**src/rtl/pipeline_hazard_ctrl_pkg.sv**
```systemverilog
// Shared types for the pipeline hazard controller.
//   hz_state_t : sequencer state (RUN / IWAIT / DWAIT)
//   hz_cause_t : per-cycle winning hazard, listed highest priority first
//   WD_W       : width of the miss watchdog counter
package pipeline_hazard_ctrl_pkg;

  typedef enum logic [1:0] {
    ST_RUN   = 2'd0,
    ST_IWAIT = 2'd1,
    ST_DWAIT = 2'd2
  } hz_state_t;

  typedef enum logic [2:0] {
    C_NONE     = 3'd0,
    C_DMISS    = 3'd1,
    C_REDIRECT = 3'd2,
    C_LOAD_USE = 3'd3,
    C_IMISS    = 3'd4
  } hz_cause_t;

  localparam int WD_W = 16;

endpackage

```
**src/rtl/pipeline_hazard_ctrl_if.sv**
```systemverilog
// Hazard-controller bus: hazard inputs from the pipeline and caches,
// stage enables/flushes, watchdog flag and perf counters back to the pipeline.
//   master : pipeline side (drives hazard inputs, receives controls)
//   slave  : controller side
interface pipeline_hazard_ctrl_if #(
  parameter int REG_AW = 5,
  parameter int CNT_W  = 32
);
  logic [REG_AW-1:0] id_rs1, id_rs2, ex_rd;
  logic              id_use_rs1, id_use_rs2;
  logic              ex_mem_read, ex_redirect;
  logic              icache_miss, icache_ready;
  logic              dcache_miss, dcache_ready;

  logic              pc_write, if_id_write, if_id_flush;
  logic              id_ex_write, id_ex_flush;
  logic              ex_mem_write, mem_wb_flush;
  logic              icache_abort, miss_timeout;
  logic [CNT_W-1:0]  perf_stall, perf_flush, perf_lu;

  modport master (
    output id_rs1, id_rs2, ex_rd, id_use_rs1, id_use_rs2, ex_mem_read, ex_redirect,
           icache_miss, icache_ready, dcache_miss, dcache_ready,
    input  pc_write, if_id_write, if_id_flush, id_ex_write, id_ex_flush,
           ex_mem_write, mem_wb_flush, icache_abort, miss_timeout,
           perf_stall, perf_flush, perf_lu
  );

  modport slave (
    input  id_rs1, id_rs2, ex_rd, id_use_rs1, id_use_rs2, ex_mem_read, ex_redirect,
           icache_miss, icache_ready, dcache_miss, dcache_ready,
    output pc_write, if_id_write, if_id_flush, id_ex_write, id_ex_flush,
           ex_mem_write, mem_wb_flush, icache_abort, miss_timeout,
           perf_stall, perf_flush, perf_lu
  );
endinterface

```
**src/rtl/pipeline_hazard_ctrl_sat_counter.sv**
```systemverilog
// Saturating up-counter with synchronous clear (clear wins over increment).
//   clk, reset_n : clock, async active-low reset
//   inc, clr     : count enable, synchronous clear
//   count        : current value, holds at all-ones
module pipeline_hazard_ctrl_sat_counter #(
  parameter int W = 16
) (
  input  logic         clk,
  input  logic         reset_n,
  input  logic         inc,
  input  logic         clr,
  output logic [W-1:0] count
);
  always_ff @(posedge clk or negedge reset_n) begin
    if (!reset_n)
      count <= '0;
    else if (clr)
      count <= '0;
    else if (inc && (count != '1))
      count <= count + W'(1);
  end
endmodule

```
**src/rtl/pipeline_hazard_ctrl.sv**
```systemverilog
// Stall/flush sequencer for the 5-stage pipeline: load-use stalls, EX redirects,
// I-cache and D-cache miss waits, sticky miss watchdog.
//   clk, reset_n : clock, async active-low reset (outputs forced to a safe
//                  freeze-and-flush pattern while reset is low)
//   bus (slave)  : hazard inputs in; stage enables/flushes, icache_abort,
//                  miss_timeout and perf_stall/perf_flush/perf_lu out
// Build option: HAZARD_PERF_EN enables the saturating perf counters;
// without it the perf ports read 0 and no counter flops exist.
module pipeline_hazard_ctrl
  import pipeline_hazard_ctrl_pkg::*;
#(
  parameter int REG_AW       = 5,
  parameter int CNT_W        = 32,
  parameter int MISS_TIMEOUT = 255
) (
  input  logic                 clk,
  input  logic                 reset_n,
  pipeline_hazard_ctrl_if.slave bus
);
  hz_state_t         state, state_nxt;
  hz_cause_t         cause;
  logic              susp, susp_nxt;   // D-miss interrupted an I-miss wait
  logic              timeout_q;
  logic [WD_W-1:0]   wd;
  logic [REG_AW-1:0] ex_rd, id_rs1, id_rs2;
  logic              load_use, d_wait, i_wait, iwait_ctx;
  logic              pc_write, if_id_write, if_id_flush, id_ex_write;
  logic              id_ex_flush, ex_mem_write, mem_wb_flush, icache_abort;

  assign ex_rd  = bus.ex_rd;
  assign id_rs1 = bus.id_rs1;
  assign id_rs2 = bus.id_rs2;

  assign load_use = bus.ex_mem_read && (ex_rd != '0) &&
                    ((bus.id_use_rs1 && (id_rs1 == ex_rd)) ||
                     (bus.id_use_rs2 && (id_rs2 == ex_rd)));

  // In DWAIT the ready cycle is evaluated as RUN, so the I-side looks at icache_miss.
  assign d_wait    = (state == ST_DWAIT) ? !bus.dcache_ready : bus.dcache_miss;
  assign i_wait    = (state == ST_IWAIT) ? !bus.icache_ready : bus.icache_miss;
  assign iwait_ctx = (state == ST_IWAIT) || ((state == ST_DWAIT) && susp);

  always_comb begin
    cause     = C_NONE;
    state_nxt = state;
    susp_nxt  = 1'b0;
    if (d_wait)               cause = C_DMISS;
    else if (bus.ex_redirect) cause = C_REDIRECT;
    else if (load_use)        cause = C_LOAD_USE;
    else if (i_wait)          cause = C_IMISS;

    if (cause == C_DMISS) begin
      state_nxt = ST_DWAIT;
      susp_nxt  = (state == ST_DWAIT) ? susp : (state == ST_IWAIT);
    end else if (cause == C_REDIRECT) begin
      state_nxt = ST_RUN;
    end else begin
      // a load-use overriding an I-miss still parks the fetch side in IWAIT
      state_nxt = (i_wait || ((state == ST_DWAIT) && susp)) ? ST_IWAIT : ST_RUN;
    end
  end

  always_comb begin
    pc_write     = 1'b1;
    if_id_write  = 1'b1;
    if_id_flush  = 1'b0;
    id_ex_write  = 1'b1;
    id_ex_flush  = 1'b0;
    ex_mem_write = 1'b1;
    mem_wb_flush = 1'b0;
    icache_abort = 1'b0;
    if (!reset_n) begin
      pc_write     = 1'b0;
      if_id_write  = 1'b0;
      id_ex_write  = 1'b0;
      ex_mem_write = 1'b0;
      if_id_flush  = 1'b1;
      id_ex_flush  = 1'b1;
      mem_wb_flush = 1'b1;
    end else begin
      case (cause)
        C_DMISS: begin
          pc_write     = 1'b0;
          if_id_write  = 1'b0;
          id_ex_write  = 1'b0;
          ex_mem_write = 1'b0;
          mem_wb_flush = 1'b1;
        end
        C_REDIRECT: begin
          if_id_flush  = 1'b1;
          id_ex_flush  = 1'b1;
          icache_abort = iwait_ctx || bus.icache_miss;
        end
        C_LOAD_USE: begin
          pc_write    = 1'b0;
          if_id_write = 1'b0;
          id_ex_flush = 1'b1;
        end
        C_IMISS: begin
          pc_write    = 1'b0;
          if_id_flush = 1'b1;
        end
        default: ;
      endcase
    end
  end

  always_ff @(posedge clk or negedge reset_n) begin
    if (!reset_n) begin
      state     <= ST_RUN;
      susp      <= 1'b0;
      timeout_q <= 1'b0;
    end else begin
      state <= state_nxt;
      susp  <= susp_nxt;
      if (wd == WD_W'(MISS_TIMEOUT))
        timeout_q <= 1'b1;
    end
  end

  pipeline_hazard_ctrl_sat_counter #(.W(WD_W)) u_wd (
    .clk     (clk),
    .reset_n (reset_n),
    .inc     (state != ST_RUN),
    .clr     (state_nxt == ST_RUN),
    .count   (wd)
  );

`ifdef HAZARD_PERF_EN
  pipeline_hazard_ctrl_sat_counter #(.W(CNT_W)) u_perf_stall (
    .clk (clk), .reset_n (reset_n), .inc (!pc_write), .clr (1'b0), .count (bus.perf_stall)
  );
  pipeline_hazard_ctrl_sat_counter #(.W(CNT_W)) u_perf_flush (
    .clk (clk), .reset_n (reset_n), .inc (cause == C_REDIRECT), .clr (1'b0), .count (bus.perf_flush)
  );
  pipeline_hazard_ctrl_sat_counter #(.W(CNT_W)) u_perf_lu (
    .clk (clk), .reset_n (reset_n), .inc (cause == C_LOAD_USE), .clr (1'b0), .count (bus.perf_lu)
  );
`else
  assign bus.perf_stall = '0;
  assign bus.perf_flush = '0;
  assign bus.perf_lu    = '0;
`endif

  assign bus.pc_write     = pc_write;
  assign bus.if_id_write  = if_id_write;
  assign bus.if_id_flush  = if_id_flush;
  assign bus.id_ex_write  = id_ex_write;
  assign bus.id_ex_flush  = id_ex_flush;
  assign bus.ex_mem_write = ex_mem_write;
  assign bus.mem_wb_flush = mem_wb_flush;
  assign bus.icache_abort = icache_abort;
  assign bus.miss_timeout = timeout_q;
endmodule
```
**src/flat_wrapper.sv**
```systemverilog
// flat-port wrapper written by rule: the top's interface ports become plain ports
module pipeline_hazard_ctrl_flat import pipeline_hazard_ctrl_pkg::*;
#(
  parameter int REG_AW       = 5,
  parameter int CNT_W        = 32,
  parameter int MISS_TIMEOUT = 255
)
  (clk, reset_n, bus_id_rs1, bus_id_rs2, bus_ex_rd, bus_id_use_rs1, bus_id_use_rs2, bus_ex_mem_read, bus_ex_redirect, bus_icache_miss, bus_icache_ready, bus_dcache_miss, bus_dcache_ready, bus_pc_write, bus_if_id_write, bus_if_id_flush, bus_id_ex_write, bus_id_ex_flush, bus_ex_mem_write, bus_mem_wb_flush, bus_icache_abort, bus_miss_timeout, bus_perf_stall, bus_perf_flush, bus_perf_lu);
  pipeline_hazard_ctrl_if #(.REG_AW(REG_AW), .CNT_W(CNT_W)) bus_i ();
  input  logic clk;
  input  logic reset_n;
  input wire logic [$bits(bus_i.id_rs1)-1:0] bus_id_rs1;
  input wire logic [$bits(bus_i.id_rs2)-1:0] bus_id_rs2;
  input wire logic [$bits(bus_i.ex_rd)-1:0] bus_ex_rd;
  input wire logic [$bits(bus_i.id_use_rs1)-1:0] bus_id_use_rs1;
  input wire logic [$bits(bus_i.id_use_rs2)-1:0] bus_id_use_rs2;
  input wire logic [$bits(bus_i.ex_mem_read)-1:0] bus_ex_mem_read;
  input wire logic [$bits(bus_i.ex_redirect)-1:0] bus_ex_redirect;
  input wire logic [$bits(bus_i.icache_miss)-1:0] bus_icache_miss;
  input wire logic [$bits(bus_i.icache_ready)-1:0] bus_icache_ready;
  input wire logic [$bits(bus_i.dcache_miss)-1:0] bus_dcache_miss;
  input wire logic [$bits(bus_i.dcache_ready)-1:0] bus_dcache_ready;
  output wire logic [$bits(bus_i.pc_write)-1:0] bus_pc_write;
  output wire logic [$bits(bus_i.if_id_write)-1:0] bus_if_id_write;
  output wire logic [$bits(bus_i.if_id_flush)-1:0] bus_if_id_flush;
  output wire logic [$bits(bus_i.id_ex_write)-1:0] bus_id_ex_write;
  output wire logic [$bits(bus_i.id_ex_flush)-1:0] bus_id_ex_flush;
  output wire logic [$bits(bus_i.ex_mem_write)-1:0] bus_ex_mem_write;
  output wire logic [$bits(bus_i.mem_wb_flush)-1:0] bus_mem_wb_flush;
  output wire logic [$bits(bus_i.icache_abort)-1:0] bus_icache_abort;
  output wire logic [$bits(bus_i.miss_timeout)-1:0] bus_miss_timeout;
  output wire logic [$bits(bus_i.perf_stall)-1:0] bus_perf_stall;
  output wire logic [$bits(bus_i.perf_flush)-1:0] bus_perf_flush;
  output wire logic [$bits(bus_i.perf_lu)-1:0] bus_perf_lu;
  assign bus_i.id_rs1 = bus_id_rs1;
  assign bus_i.id_rs2 = bus_id_rs2;
  assign bus_i.ex_rd = bus_ex_rd;
  assign bus_i.id_use_rs1 = bus_id_use_rs1;
  assign bus_i.id_use_rs2 = bus_id_use_rs2;
  assign bus_i.ex_mem_read = bus_ex_mem_read;
  assign bus_i.ex_redirect = bus_ex_redirect;
  assign bus_i.icache_miss = bus_icache_miss;
  assign bus_i.icache_ready = bus_icache_ready;
  assign bus_i.dcache_miss = bus_dcache_miss;
  assign bus_i.dcache_ready = bus_dcache_ready;
  assign bus_pc_write = bus_i.pc_write;
  assign bus_if_id_write = bus_i.if_id_write;
  assign bus_if_id_flush = bus_i.if_id_flush;
  assign bus_id_ex_write = bus_i.id_ex_write;
  assign bus_id_ex_flush = bus_i.id_ex_flush;
  assign bus_ex_mem_write = bus_i.ex_mem_write;
  assign bus_mem_wb_flush = bus_i.mem_wb_flush;
  assign bus_icache_abort = bus_i.icache_abort;
  assign bus_miss_timeout = bus_i.miss_timeout;
  assign bus_perf_stall = bus_i.perf_stall;
  assign bus_perf_flush = bus_i.perf_flush;
  assign bus_perf_lu = bus_i.perf_lu;
  pipeline_hazard_ctrl #(.REG_AW(REG_AW), .CNT_W(CNT_W), .MISS_TIMEOUT(MISS_TIMEOUT)) u_core (.clk(clk), .reset_n(reset_n), .bus(bus_i));
endmodule
```
**config.mk**
```make
export PLATFORM = asap7
export DESIGN_NAME = pipeline_hazard_ctrl_flat
export DESIGN_NICKNAME = d
export VERILOG_FILES = /design/src/rtl/pipeline_hazard_ctrl_pkg.sv /design/src/rtl/pipeline_hazard_ctrl_if.sv /design/src/rtl/pipeline_hazard_ctrl_sat_counter.sv /design/src/rtl/pipeline_hazard_ctrl.sv /design/src/flat_wrapper.sv
export SDC_FILE = /design/constraint.sdc
export NUM_CORES = 1
export LEC_CHECK = 0
export ABC_AREA = 0
export BUFFER_PORTS_ARGS = -buffer_cell BUFx2_ASAP7_75t_R
export CAP_MARGIN = 20
export CORE_MARGIN = 1
export CORE_UTILIZATION = 46
export CORNER = BC
export DETAILED_ROUTE_END_ITERATION = 16
export PLACE_DENSITY = 0.83
export SETUP_SLACK_MARGIN = 40.0
export SKIP_LAST_GASP = 1
export SLEW_MARGIN = 10
export SYNTH_ARGS = -nofsm -noshare
export SYNTH_HDL_FRONTEND = slang
export SYNTH_SLANG_ARGS = --single-unit
```
**constraint.sdc**
```tcl
# times in ps, capacitances in fF
create_clock -name clk -period 210 [get_ports clk]
set_input_delay 42 -clock clk [delete_from_list [all_inputs] [get_ports clk]]
set_output_delay 42 -clock clk [all_outputs]
set_load 2 [all_outputs]
```
**asap7_excerpts/config.mk**
```make
# Some lines of asap7/config.mk
# A value set with ?= is a default, which the design's own settings replace.
export DONT_USE_CELLS          = *x1p*_ASAP7* *xp*_ASAP7*
export DONT_USE_CELLS          += SDF* ICG*
export IO_PLACER_H             ?= M4
export IO_PLACER_V             ?= M5
export MIN_ROUTING_LAYER       ?= M2
export MIN_CLK_ROUTING_LAYER   ?= M4
export MAX_ROUTING_LAYER       ?= M7
```
**asap7_excerpts/tech.lef**
```lef
# Some lines of asap7/lef/asap7_tech_1x_201209.lef
LAYER M1
  TYPE ROUTING ;
  DIRECTION VERTICAL ;
  PITCH 0.036 ;
  WIDTH 0.018 ;
END M1
LAYER M2
  TYPE ROUTING ;
  DIRECTION HORIZONTAL ;
  WIDTH 0.018 ;
  PITCH 0.045 0.036 ;
END M2
LAYER M3
  TYPE ROUTING ;
  DIRECTION VERTICAL ;
  PITCH 0.036 ;
  WIDTH 0.018 ;
END M3
LAYER M4
  TYPE ROUTING ;
  DIRECTION HORIZONTAL ;
  PITCH 0.048 ;
  WIDTH 0.024 ;
END M4
LAYER M5
  TYPE ROUTING ;
  DIRECTION VERTICAL ;
  PITCH 0.048 ;
  WIDTH 0.024 ;
END M5
LAYER M6
  TYPE ROUTING ;
  DIRECTION HORIZONTAL ;
  PITCH 0.064 ;
  WIDTH 0.032 ;
END M6
LAYER M7
  TYPE ROUTING ;
  DIRECTION VERTICAL ;
  PITCH 0.064 ;
  WIDTH 0.032 ;
  TYPE ROUTING ;
  DIRECTION VERTICAL ;
END M7
# Some lines of asap7/lef/asap7sc7p5t_28_R_1x_220121a.lef
SITE asap7sc7p5t
  CLASS CORE ;
  SIZE 0.054 BY 0.270 ;
END asap7sc7p5t
```
**asap7_excerpts/setRC.tcl**
```tcl
# Some lines of asap7/setRC.tcl
# kohm/um and fF/um, for estimates until the routed wires are extracted.
set_layer_rc -layer M2 -resistance 4.62311E-02 -capacitance 1.84542E-01
set_layer_rc -layer M3 -resistance 3.63251E-02 -capacitance 1.53955E-01
set_layer_rc -layer M4 -resistance 2.03083E-02 -capacitance 1.89434E-01
set_layer_rc -layer M5 -resistance 1.93005E-02 -capacitance 1.71593E-01
set_layer_rc -layer M6 -resistance 1.18619E-02 -capacitance 1.76146E-01
set_layer_rc -layer M7 -resistance 1.25311E-02 -capacitance 1.47030E-01
set_wire_rc -signal -resistance 3.23151E-02 -capacitance 1.73323E-01
set_wire_rc -clock -resistance 5.13971E-02 -capacitance 1.44549E-01
```
**asap7_excerpts/cells.lib**
```liberty
/* An excerpt, not the whole library; the values are those that the flow read. It holds, for a
   selection of cell families, the type with the most instances after synthesis of run 1. It also
   covers part of the worst setup path after layout of run 1. Delay tables are given for some arcs
   of that path, cut to the rows and columns near its slews and loads. All files have the units and
   conditions of the first. Other cells, attributes and tables are omitted. */
/* asap7/lib/NLDM/asap7sc7p5t_INVBUF_RVT_FF_nldm_220122.lib.gz */
library (asap7sc7p5t_INVBUF_RVT_FF_nldm_211120) {
  delay_model : table_lookup;
  capacitive_load_unit (1,ff);
  leakage_power_unit : "1pW";
  time_unit : "1ps";
  voltage_unit : "1V";
  nom_temperature : 0;
  nom_voltage : 0.77;
  operating_conditions (PVT_0P77V_0C) {
    process : 1;
    temperature : 0;
    voltage : 0.77;
  }
  lu_table_template (delay_template_7x7_x1) {
    variable_1 : input_net_transition;
    variable_2 : total_output_net_capacitance;
  }
  cell (BUFx2_ASAP7_75t_R) {
    area : 0.0729;
    leakage_power () {
      value : 86.9786;
    }
    pin (Y) {
      direction : output;
      function : "A";
    }
    pin (A) {
      direction : input;
      capacitance : 0.577042;
    }
  }
  cell (INVx1_ASAP7_75t_R) {
    area : 0.04374;
    leakage_power () {
      value : 32.6162;
    }
    pin (Y) {
      direction : output;
      function : "!A";
    }
    pin (A) {
      direction : input;
      capacitance : 0.683716;
    }
  }
  cell (INVx2_ASAP7_75t_R) {
    area : 0.05832;
    pin (Y) {
      direction : output;
      function : "!A";
      timing () {
        related_pin : "A";
        timing_sense : negative_unate;
        timing_type : combinational;
        cell_rise (delay_template_7x7_x1) {
          index_1 ("20, 40, 80");
          index_2 ("1.44, 2.88");
          values ( \
            "8.25895, 11.2629", \
            "10.978, 14.9511", \
            "14.7425, 20.1642" \
          );
        }
      }
    }
    pin (A) {
      direction : input;
      capacitance : 1.32045;
    }
  }
}
/* asap7/lib/NLDM/asap7sc7p5t_OA_RVT_FF_nldm_211120.lib.gz */
library (asap7sc7p5t_OA_RVT_FF_nldm_211120) {
  lu_table_template (delay_template_7x7_x1) {
    variable_1 : input_net_transition;
    variable_2 : total_output_net_capacitance;
  }
  cell (OA211x2_ASAP7_75t_R) {
    area : 0.11664;
    pin (Y) {
      direction : output;
      function : "(A1 * B * C) + (A2 * B * C)";
      timing () {
        related_pin : "A2";
        timing_sense : positive_unate;
        timing_type : combinational;
        cell_rise (delay_template_7x7_x1) {
          index_1 ("5, 10");
          index_2 ("1.44, 2.88, 5.76");
          values ( \
            "18.9111, 21.8162, 26.5838", \
            "20.1129, 22.9737, 27.7527" \
          );
        }
      }
    }
    pin (A1) {
      direction : input;
      capacitance : 0.541166;
    }
    pin (A2) {
      direction : input;
      capacitance : 0.570419;
    }
    pin (B) {
      direction : input;
      capacitance : 0.437017;
    }
    pin (C) {
      direction : input;
      capacitance : 0.447261;
    }
  }
}
/* asap7/lib/NLDM/asap7sc7p5t_SIMPLE_RVT_FF_nldm_211120.lib.gz */
library (asap7sc7p5t_SIMPLE_RVT_FF_nldm_250407) {
  lu_table_template (delay_template_7x7) {
    variable_1 : input_net_transition;
    variable_2 : total_output_net_capacitance;
  }
  cell (AND2x2_ASAP7_75t_R) {
    area : 0.08748;
    cell_leakage_power : 91.3895;
    leakage_power () {
      value : 91.3895;
    }
    pin (Y) {
      direction : output;
      function : "(A * B)";
    }
    pin (A) {
      direction : input;
      capacitance : 0.565527;
    }
    pin (B) {
      direction : input;
      capacitance : 0.577011;
    }
  }
  cell (AND3x1_ASAP7_75t_R) {
    area : 0.08748;
    pin (Y) {
      direction : output;
      function : "(A * B * C)";
      timing () {
        related_pin : "C";
        timing_sense : positive_unate;
        timing_type : combinational;
        cell_rise (delay_template_7x7) {
          index_1 ("10, 20");
          index_2 ("0.72, 1.44");
          values ( \
            "17.804, 20.4043", \
            "19.0026, 21.6116" \
          );
        }
      }
    }
    pin (A) {
      direction : input;
      capacitance : 0.653322;
    }
    pin (B) {
      direction : input;
      capacitance : 0.612447;
    }
    pin (C) {
      direction : input;
      capacitance : 0.645417;
    }
  }
  cell (XNOR2x2_ASAP7_75t_R) {
    area : 0.16038;
    cell_leakage_power : 154.365;
    leakage_power () {
      value : 154.365;
    }
    pin (Y) {
      direction : output;
      function : "(A * B) + (!A * !B)";
    }
    pin (A) {
      direction : input;
      capacitance : 1.08224;
    }
    pin (B) {
      direction : input;
      capacitance : 1.01434;
    }
  }
}
/* asap7/lib/NLDM/asap7sc7p5t_SEQ_RVT_FF_nldm_220123.lib */
library (asap7sc7p5t_SEQ_RVT_FF_nldm_220123) {
  lu_table_template (delay_template_7x7) {
    variable_1 : input_net_transition;
    variable_2 : total_output_net_capacitance;
  }
  cell (DFFASRHQNx1_ASAP7_75t_R) {
    area : 0.37908;
    leakage_power () {
      value : 190.671;
    }
    pin (QN) {
      direction : output;
      function : "IQN";
      timing () {
        related_pin : "CLK";
        timing_sense : non_unate;
        timing_type : rising_edge;
        cell_fall (delay_template_7x7) {
          index_1 ("20, 40, 80");
          index_2 ("1.44, 2.88, 5.76");
          values ( \
            "44.7739, 51.0991, 60.73", \
            "48.9207, 55.2367, 64.8754", \
            "54.4289, 60.7485, 70.3828" \
          );
        }
      }
    }
    pin (CLK) {
      direction : input;
      capacitance : 0.503152;
    }
    pin (D) {
      direction : input;
      capacitance : 0.623429;
    }
    pin (RESETN) {
      direction : input;
      capacitance : 0.802909;
    }
    pin (SETN) {
      direction : input;
      capacitance : 1.16446;
    }
    ff (IQN,IQNN) {
      clear : "!SETN";
      clocked_on : "CLK";
      next_state : "!D";
      preset : "!RESETN";
    }
  }
}
```
Word-level counts from Yosys, hierarchy flattened
Index checks and enable logic that the tools add are counted.
- logic and storage cells: 63
- flip-flop bits (word level): 20
- add/subtract/negate cells: 1
- multiplexer cells: 27
- equal/unequal tests: 11
- reduce and logical (&&, ||, !) cells: 20
- operators with widths (cell ; number):
    2-to-1 mux 16 bit ; 2
    2-to-1 mux 1 bit ; 19
    adder 16 x 1 -> 16 bit, second input constant ; 1
    equality test 16 x 8 -> 1 bit, second input constant ; 1
    inequality test 16 bit, second input constant ; 1
    2-to-1 mux 3 bit ; 4
    equality test 5 bit ; 2
    equality test 3 x 2 -> 1 bit, second input constant ; 2
    logical AND 1 bit ; 6
    OR reduction 2 bit ; 3
    nonzero test 5 bit ; 1
    logical OR 1 bit ; 4
    2-to-1 mux 2 bit ; 2
    nonzero test 2 bit ; 2
    equality test 3 x 1 -> 1 bit, second input constant ; 1
    equality test 3 bit, second input constant ; 1
    OR reduction 3 bit ; 1
    equality test 2 x 1 -> 1 bit, second input constant ; 1
    equality test 2 bit, second input constant ; 1
    zero test 1 bit ; 2
    zero test 2 bit ; 1
    inequality test 2 bit, second input constant ; 1

Depth between registers and ports, before layout
Gate-level depths: netlist of run 1.
- word-level depth: 12
- depth in mapped cells: 7
- mapped depth without buffers: 6

Modules after synthesis
Synthesis of run 1 repeated with hierarchy kept, for this count alone.
- cell total of the unflattened synthesis: 254
- area, all modules: 27.673 µm²
- modules (own cells, without submodules) (module ; cells an instance ; area each (µm²) ; instances):
    pipeline_hazard_ctrl ; 161 ; 14.813 ; 1
    pipeline_hazard_ctrl_sat_counter ; 93 ; 12.860 ; 1

Least setup slack after synthesis of run 1
Ideal clock, no wire load.
- kind: reg2reg
- from: register u_core.u_wd.count[1]
- to: register u_core.u_wd.count[10]
- data required time: 195.4 ps
- clock period less this slack: 198.8 ps
- setup slack: 11.2 ps
- cell stages (with the launch flop): 6
- arrival time: 184.2 ps
- buffers on the path: 0
- cell sequence: DFFASRHQNx1 -> OR3x2 -> OR3x2 -> OR5x1 -> XOR2x2 -> AND2x4
- word-level cells in the longest chain between the ends: 3
- elaborated cells on any way between the ends: 6
- RTL lines (what ; line ; source):
    start, declared ; pipeline_hazard_ctrl_sat_counter.sv:12 ; output logic [W-1:0] count
    start signal, assigned ; pipeline_hazard_ctrl_sat_counter.sv:20 ; count <= count + W'(1);
    adder 16 x 1 -> 16 bit or inequality test 16 bit (tied branches) ; pipeline_hazard_ctrl_sat_counter.sv:20, pipeline_hazard_ctrl_sat_counter.sv:19 ;
    2-to-1 mux 16 bit or logical AND 1 bit (tied branches) ; pipeline_hazard_ctrl_sat_counter.sv:19 ; else if (inc && (count != '1))
    2-to-1 mux 16 bit or nonzero test 2 bit (tied branches) ; n/a ;
Several ways; a longest one is shown, not always the timed one. The select of a mux whose other input is x is not followed.
A chain may end at the register's enable or synchronous reset.

Final worst setup path of run 1
- from: register u_core.state[0]
- to: output bus_pc_write
- word-level cells in the longest chain between the ends: 10
- elaborated cells on any way between the ends: 14
- RTL lines (what ; line ; source):
    start, declared ; pipeline_hazard_ctrl.sv:20 ; hz_state_t state, state_nxt;
    start signal, assigned ; pipeline_hazard_ctrl.sv:114 ; state <= state_nxt;
    equality test 2 x 1 -> 1 bit ; pipeline_hazard_ctrl.sv:40 ; assign i_wait = (state == ST_IWAIT) ? !bus.icache_ready : bus.icache_miss;
    2-to-1 mux 1 bit ; pipeline_hazard_ctrl.sv:40 ;
    2-to-1 mux 3 bit ; pipeline_hazard_ctrl.sv:50 ; else if (i_wait) cause = C_IMISS;
    2-to-1 mux 3 bit ; pipeline_hazard_ctrl.sv:49 ; else if (load_use) cause = C_LOAD_USE;
    2-to-1 mux 3 bit ; pipeline_hazard_ctrl.sv:48 ; else if (bus.ex_redirect) cause = C_REDIRECT;
    2-to-1 mux 3 bit * ; pipeline_hazard_ctrl.sv:47 ; if (d_wait) cause = C_DMISS;
    equality test 3 bit, or another cell as far along ; pipeline_hazard_ctrl.sv:81 ; case (cause)
    OR reduction 3 bit (no source line) * ; n/a ;
    2-to-1 mux 1 bit * ; pipeline_hazard_ctrl.sv:81 ;
    2-to-1 mux 1 bit * ; pipeline_hazard_ctrl.sv:72 ; if (!reset_n) begin
    end, declared ; flat_wrapper.sv:23 ; output wire logic [$bits(bus_i.pc_write)-1:0] bus_pc_write;
Mark *: on every way between the ends. The rest lies on a longest branch, timed or not.

Cells and area after synthesis of run 1, for the excerpt's cell types
- instances and area (cell type ; number ; total area (µm²)):
    BUFx2 ; 99 ; 7.217
    DFFASRHQNx1 ; 20 ; 7.582
    XNOR2x2 ; 14 ; 2.245
    AND2x2 ; 12 ; 1.050
    INVx1 ; 12 ; 0.525
    AND3x1 ; 7 ; 0.612
    OA211x2 ; 3 ; 0.350
    types not in the excerpt (28) ; 74 ; 8.296
    total ; 241 ; 27.877

Slew, load and delay along the final worst setup path of run 1
Extracted parasitics: loads include the wires, and delays are computed at the effective capacitance, not at the whole load.
- kind: reg2out
- clock arrival at the launching flip-flop: 34.9 ps
- arcs (cell type ; arc ; transitions ; wire delay to the input (ps) ; input slew (ps) ; output load (fF) ; arc delay (ps) ; output arrival (ps)):
    DFFASRHQNx1 ; CLK->QN ; rise->fall ; 0.0 ; 27.8 ; 5.20 ; 60.0 ; 94.9
    INVx2 ; A->Y ; fall->rise ; 0.9 ; 40.1 ; 2.51 ; 13.8 ; 109.6
    AND3x1 ; C->Y ; rise->rise ; 0.3 ; 17.1 ; 1.36 ; 20.9 ; 130.8
    OR2x2 ; B->Y ; rise->rise ; 0.0 ; 12.8 ; 1.49 ; 15.9 ; 146.7
    OA211x2 ; A2->Y ; rise->rise ; 0.1 ; 8.1 ; 0.71 ; 18.2 ; 165.0
    OA21x2 ; B->Y ; rise->rise ; 0.1 ; 8.1 ; 0.84 ; 15.7 ; 180.8
    BUFx3 ; A->Y ; rise->rise ; 0.1 ; 7.2 ; 2.20 ; 13.1 ; 193.9
- arrival time: 194.1 ps
- data required time: 168.0 ps
- setup slack: -26.1 ps

==> qor.yml, run 1 <==
status:
  status: "complete, but fails checks"
  violations: "setup timing"
setup_path:
  critical_path.max_fanout: 5
  crit_arrival_ps: 194
  end_kind: "primary output"
  required_ps: 168
  reg2reg_depth: 6
  timing.rr.end: "u_core.u_wd.count[9]"
  reg2reg_slack_ps: -4
  r2r_start: "u_core.state[0]"
  start_kind: "flop"
  crit_type: "flop to primary output"
finish:
  insertedDiodeCount: 0
  nets: 361
  n_fill_cell: 321
  drive_gt1_share_pct: 43.28
  seqCellArea_sq_um: 7.582
  final_common_cell: "TIELOx1"
  multi_input_area_sq_um: 13.19
  final_cell_mix: "TIELOx1 (96), BUFx3 (40), BUFx2 (30), DFFASRHQNx1 (20), TIEHIx1 (20)"
  area_growth_pct: 26.62
floorplanning:
  start_util_pct: 47.75
  coreArea_sq_um: 58.38
  rows: 28
  dieArea_sq_um: 95.73
  ios: 130
  die_w_um: 9.784
  die_h_um: 9.784
place:
  portBuffers: 33
  dp_slack_ps: -5.671
  place_congestion: 0.5541
  hpwl_um: 454.3
yosys:
  synth_warnings: 1
  synth_area_sq_um: 27.88
  synth_seq_cells: 20
  syn_avg_cell_area_sq_um: 0.1157
  synth.yosys.seq_area_share_pct: 27.20
  synthDistinctLibCells: 35
  syn_inst: 241
sta:
  worstMarginPinSlew_ps: 44.32
  fin_skew_ps: 3.060
  finalSetupViolCount: 11
  rsz0062_at_grt: "yes"
  slew_headroom_pct: 86.15
  fmax_mhz: 4236
  setup_ws_ps: -26.10
  post-route-period-util_pct: 112.4
  hold_viol: 0
  post-route-min-period_ps: 236.1
  drv_slew: 0
cts:
  cts-root-buf: "BUFx2"
  cts_sinks: 20
  cts-htree-levels: 1
  clock_path_buffers: 2
  cts_buffers: 3
  clkLatencyLatePin_ps: 36
  cts_tree: "done"
  path_clk_slew_ps: 28
route:
  via_count: 2132
  drt-initial-drc-count: 40
  dr.pass1.iters: 3
  ant_nets: 0
  routed_wl_um: 647
  avgViaCountPerCell: 5.453
  wl_per_cell_um: 1.655
  drc_errors: 0
grt:
  grt.overflow.total: 0
  grtUsageTotal_pct: 7.558
  grt_max_degree: 19
  grt_pass1_wl_um: 935
  grt_pass1_vias: 2137
flow_run:
  maxCapViolations: 0
power_and_ir_drop:
  p_per_area_nw_per_um2: 11570
  p_leak_uw: 0.01999
  ir_drop_uv: 3677
  power_uw: 408.3
min_path:
  worstHoldPathType: "input port to async pin"
area by class of cell:
cell class / count / share of cell area [%]
well taps: 56 / 4.626
clock inverters: 1 / 0.2065
multi-input cells: 106 / 37.38
tie cells: 116 / 14.37
flip-flops and latches: 20 / 21.48
clock buffers: 3 / 0.6196
inverters: 12 / 1.694
repair buffers: 77 / 19.62
state kept, by name, summed over array words and instances, names as in the netlist:
signal,flops
u_core.susp,1
u_core.u_wd.count,16
u_core.bus.miss_timeout,1
u_core.state,2
timing repair:
| action | in CTS | in global routing |
|---|---|---|
| setup buffers | 22 | 4 |
| hold buffers | 1 | 0 |
| pin swaps | 22 | 12 |
| endpoints found under the hold margin | 2 | 0 |
| gates cloned | 1 | 0 |
| endpoints found under the setup margin | 25 | 25 |
| resized for setup | 24 | 8 |
synth_stat cells, drive strengths merged:
master     instances  share of area (%)
OA22               1               0.52
TIEHI              1               0.16
AND5               5                2.1
AO211              1               0.84
XNOR2             14                8.1
AO32               2               0.84
TIELO              1               0.16
INV               12                1.9
OR4                3                1.2
XOR2               5                2.9
OA211              3                1.3
AO21               5                1.6
OAI21              5                2.1
AND4               3                1.1
AOI221             1               0.73
BUF              101                 27
AO221              1               0.58
OR3               12                4.2
NOR2               6                1.9
AND2              14                4.8
OR5                1               0.42
OA21               6                2.2
AOI21              3                1.3
NOR3               1                1.0
NAND2              5                1.6
DFFASRHQN         20                 27
OR2                2               0.73
AND3               7                2.2
how the worst max path moves through the flow:
stage | from | to | slack [ps] | depth (start not counted)
floorplan | u_core.u_wd.count[1] | u_core.u_wd.count[10] | 15 | 5
global placement | bus_ex_rd[1] | bus_if_id_flush | -3 | 7
detailed placement | bus_ex_rd[3] | bus_if_id_flush | -6 | 7
CTS | u_core.state[0] | bus_pc_write | -29 | 6
global route | u_core.state[0] | bus_pc_write | -31 | 6
finish | u_core.state[0] | bus_pc_write | -26 | 6
routing by layer:
metal  up-vias  track usage [%]  routed length [um]
M2        1042            13.71                 178
M3         242            14.87                 313
M7           -                0                   0
M6           0                0                   0
M1         769                -                   -
M5           0            4.541                  58
M4          79            4.106                  97
per-stage QoR:
step	util [%]	setup TNS (ps)	hold slack [ps]	area (sq um)	instances
global route	60.46	-191.3	15.39	35.30	391
finish	60.46	-138.4	14.89	35.30	391
detailed placement	53.30	-5.671	46.45	31.11	359
global placement	53.30	-3.156	46.03	31.11	359
CTS	58.64	-155.1	15.31	34.23	387
floorplan	-	0	25.10	33.15	355
logic make-up (layout without fill, tap and decap cells):
family	count (synthesis)	count (layout)	synth area share, %
other	2	116	0.3138
AND/OR/NAND/NOR	59	59	21.18
XOR/XNOR	19	19	10.93
flip-flops	20	20	27.20
AO/OA/AOI/OAI	28	28	11.87
buffers and inverters	113	93	28.50
where the power goes:
part,internal (uW),total (uW),switching [uW]
clock network,22.2,71.4,49.1
registers,102,111,8.71
logic,114,226,112
total,239,408,170
worst max-delay path: stages, from the launching register on:
cell and delay, ps:
DFFASRHQNx1 60, INVx2 14, AND3x1 21, OR2x2 16, OA211x2 18, OA21x2 16, BUFx3 13
Note: power is estimated with default switching activity, not from simulation.
==> inputs of run 2 (changes only) <==
--- a/config.mk
+++ b/config.mk
@@ -6,13 +6,13 @@
 export NUM_CORES = 1
 export LEC_CHECK = 0
 export ABC_AREA = 0
-export BUFFER_PORTS_ARGS = -buffer_cell BUFx2_ASAP7_75t_R
 export CAP_MARGIN = 20
 export CORE_MARGIN = 1
-export CORE_UTILIZATION = 46
+export CORE_UTILIZATION = 50
 export CORNER = BC
 export DETAILED_ROUTE_END_ITERATION = 16
-export PLACE_DENSITY = 0.83
+export DONT_BUFFER_PORTS = 1
+export PLACE_DENSITY = 0.68
 export SETUP_SLACK_MARGIN = 40.0
 export SKIP_LAST_GASP = 1
 export SLEW_MARGIN = 10
==> run 2 against run 1 <==
  * Wire length is 12% lower
  * Largest power group unchanged
  * Highest routed layer unchanged
  * Global-route usage hardly changed
  * Non-clock buffer count is 37 lower
  * Register-to-register slack better by 8 ps
  * Die area is 6.4% lower
  * Combinational power is 13% lower
  * Hold slack worse by 3.9 ps
  * The flow still finishes with violations (setup timing)
  * Clock skew is 0.44 ps lower
  * Clock-buffer cell count stayed put
==> qor.yml, run 2 (synthesized netlist as in run 1, its figures left out) <==
grt:
  grtUsageTotal_pct: 7.531
  grt.overflow.total: 0
  grt_max_degree: 21
  grt_pass1_vias: 1996
  grt_pass1_wl_um: 869
cts:
  cts_tree: "done"
  cts-root-buf: "BUFx2"
  path_clk_slew_ps: 25
  cts_sinks: 20
  clock_path_buffers: 2
  cts-htree-levels: 1
  clkLatencyLatePin_ps: 34
  cts_buffers: 3
sta:
  rsz0062_at_grt: "yes"
  hold_viol: 0
  finalSetupViolCount: 7
  drv_slew: 0
  fin_skew_ps: 2.620
  post-route-period-util_pct: 107.7
  fmax_mhz: 4422
  setup_ws_ps: -16.13
  hold_ws_ps: 11.02
  post-route-min-period_ps: 226.1
  slew_headroom_pct: 80.05
  worstMarginPinSlew_ps: 63.85
finish:
  top_register: "u_core.u_wd.count"
  reg_top3: "u_core.u_wd.count (16), u_core.state (2)"
  area_growth_pct: 14.91
  drive_gt1_share_pct: 35.57
  stdcell_count: 352
  n_fill_cell: 273
  nets: 325
  largest_register_ffs: 16
  final_common_cell: "TIELOx1"
  final_cell_mix: "TIELOx1 (96), BUFx3 (30), DFFASRHQNx1 (20), TIEHIx1 (20), XNOR2x2 (14)"
  insertedDiodeCount: 0
route:
  drt-initial-drc-count: 44
  via_count: 1967
  dr_wl_m4_um: 117
  wl_per_cell_um: 1.616
  avgViaCountPerCell: 5.588
  wl_m2_um: 155
  wl_m3_um: 238
  ant_nets: 0
  drc_errors: 0
  dr.pass1.iters: 2
  routed_wl_um: 569
status:
  violations: "setup timing"
  status: "complete, but fails checks"
floorplanning:
  rows: 27
  die_h_um: 9.466
  dieArea_sq_um: 89.61
  ios: 130
  die_w_um: 9.466
  coreArea_sq_um: 53.93
  start_util_pct: 51.69
power_and_ir_drop:
  p_leak_uw: 0.01758
  ir_drop_uv: 2266
  p_per_area_nw_per_um2: 11540
setup_path:
  critical_path.max_fanout: 5
  path_cells: "INVx3 -> AND3x1 -> AOI21x1 -> AND2x4 -> OA211x2"
  required_ps: 168
  critPathTopFamily: "flip-flops"
  end_kind: "primary output"
  timing.critical_path.buf_inv: 1
  crit_slowest_cell: "DFFASRHQNx1"
  crit_type: "flop to primary output"
  cpPeakStageDelay_ps: 55
  start_kind: "flop"
  crit_arrival_ps: 184
min_path:
  worstHoldPathType: "input port to flop"
place:
  dp.cells: 320
  portBuffers: 0
  hpwl_um: 411.3
  place_congestion: 0.5257
flow_run:
  maxCapViolations: 0
[run 2: area by class of cell]
class / count / area (sq um) / share of cell area (%)
Timing Repair Buffer: 40 / 3.937 / 12.29
Tap cell: 54 / 1.575 / 4.916
Multi-Input combinational cell: 107 / 13.05 / 40.74
Tie cell: 116 / 5.074 / 15.84
Sequential cell: 20 / 7.582 / 23.67
Clock buffer: 3 / 0.2187 / 0.6827
Inverter: 12 / 0.5978 / 1.866
[run 2: where the power goes]
group	total, uW	internal [uW]	leakage (uW)	switching (uW)
clock network	62.8	19.6	0.000130	43.2
logic	196	94.1	0.0154	102
registers	111	102	0.00203	9.39
total	370	216	0.0176	154
[run 2: through the flow]
step | total power, uW | area (sq um) | TNS, ps | util [%] | setup slack, ps
3_3_place_gp | 254.8 | 28.30 | 0 | 52.47 | 11.80
6_report | 369.7 | 32.03 | -61.31 | 59.39 | -16.13
3_5_place_dp | 254.9 | 28.30 | 0 | 52.47 | 11.97
2_1_floorplan | 283.3 | 33.15 | 0 | - | 14.97
4_1_cts | 346.7 | 30.78 | -47.02 | 57.07 | -13.98
5_1_grt | 382.5 | 32.03 | -94.76 | 59.39 | -20.66
[run 2: path summary, 6_finish.rpt]
| path | from | endpoint | slack, ps | cells after the start |
|---|---|---|---|---|
| worst max-delay path | u_core.state[1] | bus_icache_abort | -16 | 5 |
| worst min-delay path | bus_dcache_miss | u_core.susp | 11 | 1 |
| worst max register to register | u_core.state[1] | u_core.u_wd.count[9] | 4 | 6 |
| worst min register to register | u_core.bus.miss_timeout | u_core.bus.miss_timeout | 53 | 2 |
| max in group asynchronous | reset_n | u_core.u_wd.count[12] | 182 | 1 |
| min in group asynchronous | reset_n | u_core.susp | 13 | 1 |
[run 2: routing by layer]
metal  track usage (%)  vias to the layer above  share of wire, %
M1                   -                      697                 -
M2               13.05                      970                27
M3               13.77                      231                42
M4               5.967                       69                21
M5               4.688                        0                10
M6                   0                        0                 0
M7                   0                        -                 0
[run 2: timing repair]
item                                   in CTS  in global routing
cloned                                      2                  0
gates resized for setup                     6                 10
endpoints found under the hold margin      21                  0
hold buffers                                2                  0
setup endpoints to repair                  25                 25
pin swaps                                  21                 13
setup buffers                              19                  6
==> inputs of run 3 (changes only) <==
--- a/config.mk
+++ b/config.mk
@@ -18,4 +18,6 @@
 export SLEW_MARGIN = 10
 export SYNTH_ARGS = -nofsm -noshare
 export SYNTH_HDL_FRONTEND = slang
+export SYNTH_HIERARCHICAL = 1
+export SYNTH_MINIMUM_KEEP_SIZE = 0
 export SYNTH_SLANG_ARGS = --single-unit
==> run 3 against run 2 <==
  * The flow still finishes with violations (setup timing)
  * Sequential power increased by 6%
  * Clock-buffer cell count unchanged
  * Maximum frequency increased by 4.0%
  * Hold slack got worse by 1.8 ps
  * Flip-flop and latch count unchanged
  * Final area decreased by 10%
  * Clock skew decreased by 0.22 ps
  * Wire length decreased by 11%
  * Non-clock buffer count decreased by 24
  * Final cell count decreased by 3.1%
  * Core utilization decreased by 6.1 points
==> qor.yml, run 3 <==
setup_path:
  crit_arrival_ps: 175
  required_ps: 168
  start_kind: "flop"
  critical_path.max_fanout: 6
  crit_type: "flop to primary output"
  cpPeakStageDelay_ps: 59
  crit_slowest_cell: "DFFASRHQNx1"
  end_kind: "primary output"
  path_cells: "AND3x1 -> OA21x2 -> OA211x2"
sta:
  post-route-period-util_pct: 103.5
  fin_skew_ps: 2.404
  setup_ws_ps: -7.356
  drv_slew: 0
  slew_headroom_pct: 80.29
  fmax_mhz: 4601
  hold_ws_ps: 9.213
  post-route-min-period_ps: 217.4
  hold_viol: 0
  rsz0062_at_grt: "yes"
  worstMarginPinSlew_ps: 63.09
  finalSetupViolCount: 5
grt:
  grt_pass1_wl_um: 765
  grt_max_degree: 21
  use_m4_pct: 5.504
  grtUsageTotal_pct: 6.603
  m3_usage_pct: 11.63
  grt_pass1_vias: 1869
  busiest_layer: "M3"
  grtUsagem2_pct: 10.88
  grt.overflow.total: 0
finish:
  multi_input_area_sq_um: 11.53
  stdcell_count: 341
  reg_top3: "u_core/u_wd/count (16), u_core/state (2)"
  n_fill_cell: 320
  drive_gt1_share_pct: 25.44
  largest_register_ffs: 16
  seqCellArea_sq_um: 7.582
  final_cell_mix: "TIELOx1 (96), INVx1 (25), DFFASRHQNx1 (20), TIEHIx1 (20), BUFx3 (15)"
  top_register: "u_core/u_wd/count"
  nets: 314
  area_growth_pct: 3.846
  final_common_cell: "TIELOx1"
  insertedDiodeCount: 0
cts:
  cts-htree-levels: 1
  cts_sinks: 20
  clock_path_buffers: 2
  clkLatencyLatePin_ps: 34
  cts_tree: "done"
  cts-root-buf: "BUFx2"
  cts_buffers: 3
  path_clk_slew_ps: 24
yosys:
  synth_commonest_cells: "BUFx2 (98), INVx1 (27), DFFASRHQNx1 (20)"
  synth_warnings: 34
  ys.flop_type: "DFFASRHQNx1"
  synth_area_sq_um: 27.67
  synthArstFlopShare_pct: 100.0
  synth_area_leader_cell: "DFFASRHQNx1"
  synthDistinctLibCells: 35
  synth-compound-area-share_pct: 12.38
  synth_comb_area_leader: "buffers and inverters"
  synth.yosys.seq_area_share_pct: 27.40
  synth_fa_ha_area_share_pct: 0
  synth_seq_cells: 20
  synth_top_area_share_pct: 27.40
  synthMostInstantiatedCell: "BUFx2"
  syn_inst: 254
  synthSimpleGateAreaFrac_pct: 21.44
  synth_xor_area_share_pct: 6.955
  syn_avg_cell_area_sq_um: 0.1089
  netlist_top_cells_area: "DFFASRHQNx1 (27%), BUFx2 (26%), XNOR2x2 (7.0%)"
flow_run:
  maxCapViolations: 0
min_path:
  worstHoldPathType: "input port to flop"
route:
  drt-initial-drc-count: 38
  drc_errors: 0
  via_count: 1854
  routed_wl_um: 505
  dr.pass1.iters: 3
  ant_nets: 0
  avgViaCountPerCell: 5.437
  wl_per_cell_um: 1.481
status:
  status: "complete, but fails checks"
  violations: "setup timing"
floorplanning:
  dieArea_sq_um: 89.09
  die_h_um: 9.439
  die_w_um: 9.439
  coreArea_sq_um: 53.93
  ios: 130
  start_util_pct: 51.31
  rows: 27
power_and_ir_drop:
  p_per_area_nw_per_um2: 12780
  ir_drop_uv: 3371
  p_leak_uw: 0.01390
place:
  dp_slack_ps: 16.99
  place_congestion: 0.5186
  dp.cells: 325
  hpwl_um: 411.2
  portBuffers: 0
[run 3: layout make-up]
type	count	area share, %
clock buffers	3	0.7610
inverters	28	4.515
multi-input cells	103	40.13
flip-flops and latches	20	26.38
well taps	54	5.479
tie cells	116	17.66
repair buffers	16	4.820
repair inverters	1	0.2537
[run 3: logic make-up (layout without fill, tap and decap cells)]
logic type,count (synthesis),count (layout)
buffers and inverters,128,48
AND/OR/NAND/NOR,61,61
AO/OA/AOI/OAI,30,30
flip-flops,20,20
XOR/XNOR,12,12
other,3,116
[run 3: worst paths after layout]
| kind | startpoint | slack (ps) | depth (start not counted) | end |
|---|---|---|---|---|
| max in group asynchronous | reset_n | 183 | 1 | u_core/u_wd/count[10] |
| max reg2reg | u_core/state[0] | 7 | 7 | u_core/u_wd/count[13] |
| max | u_core/state[0] | -7 | 3 | bus_icache_abort |
| min reg2reg | u_core/u_wd/count[15] | 43 | 1 | u_core/u_wd/count[15] |
| min in group asynchronous | reset_n | 14 | 1 | u_core/u_wd/count[13] |
| min | bus_dcache_miss | 9 | 1 | u_core/susp |
[run 3: repair_timing]
action / CTS / global route
setup endpoints to repair: 24 / 24
cloned: 1 / 0
hold buffers: 1 / 0
pin swaps: 14 / 7
setup buffers: 8 / 3
gates resized for setup: 6 / 0
endpoints found under the hold margin: 20 / 0
[run 3: worst max-delay path, delay by kind of cell, from the launching register on]
kind	cells	cell delay (ps)
AO/OA/AOI/OAI	2	60
flip-flops	1	59
AND/OR/NAND/NOR	1	22
[run 3: layer usage]
layer	routed length (um)	vias up
M7	0	-
M6	0	0
M5	58	0
M4	95	75
M3	215	180
M2	135	919
M1	-	680
[run 3: power by group]
part           total [uW]  leakage [uW]  switching [uW]  internal (uW)
clock network        62.6      0.000130            43.0           19.6
logic                 186        0.0117             111           75.5
registers             118       0.00205            9.46            109
total                 367        0.0139             163            204
[run 3: metrics by stage]
step | util (%) | cell area, sq um | setup TNS (ps) | power, uW
after floorplan | - | 32.91 | 0 | 317.4
after global placement | 50.53 | 27.25 | 0 | 284.6
after detailed placement | 50.53 | 27.25 | 0 | 285.4
after CTS | 52.80 | 28.47 | -20.48 | 365.4
after global routing | 53.28 | 28.74 | -45.88 | 381.5
final | 53.28 | 28.74 | -24.85 | 367.4
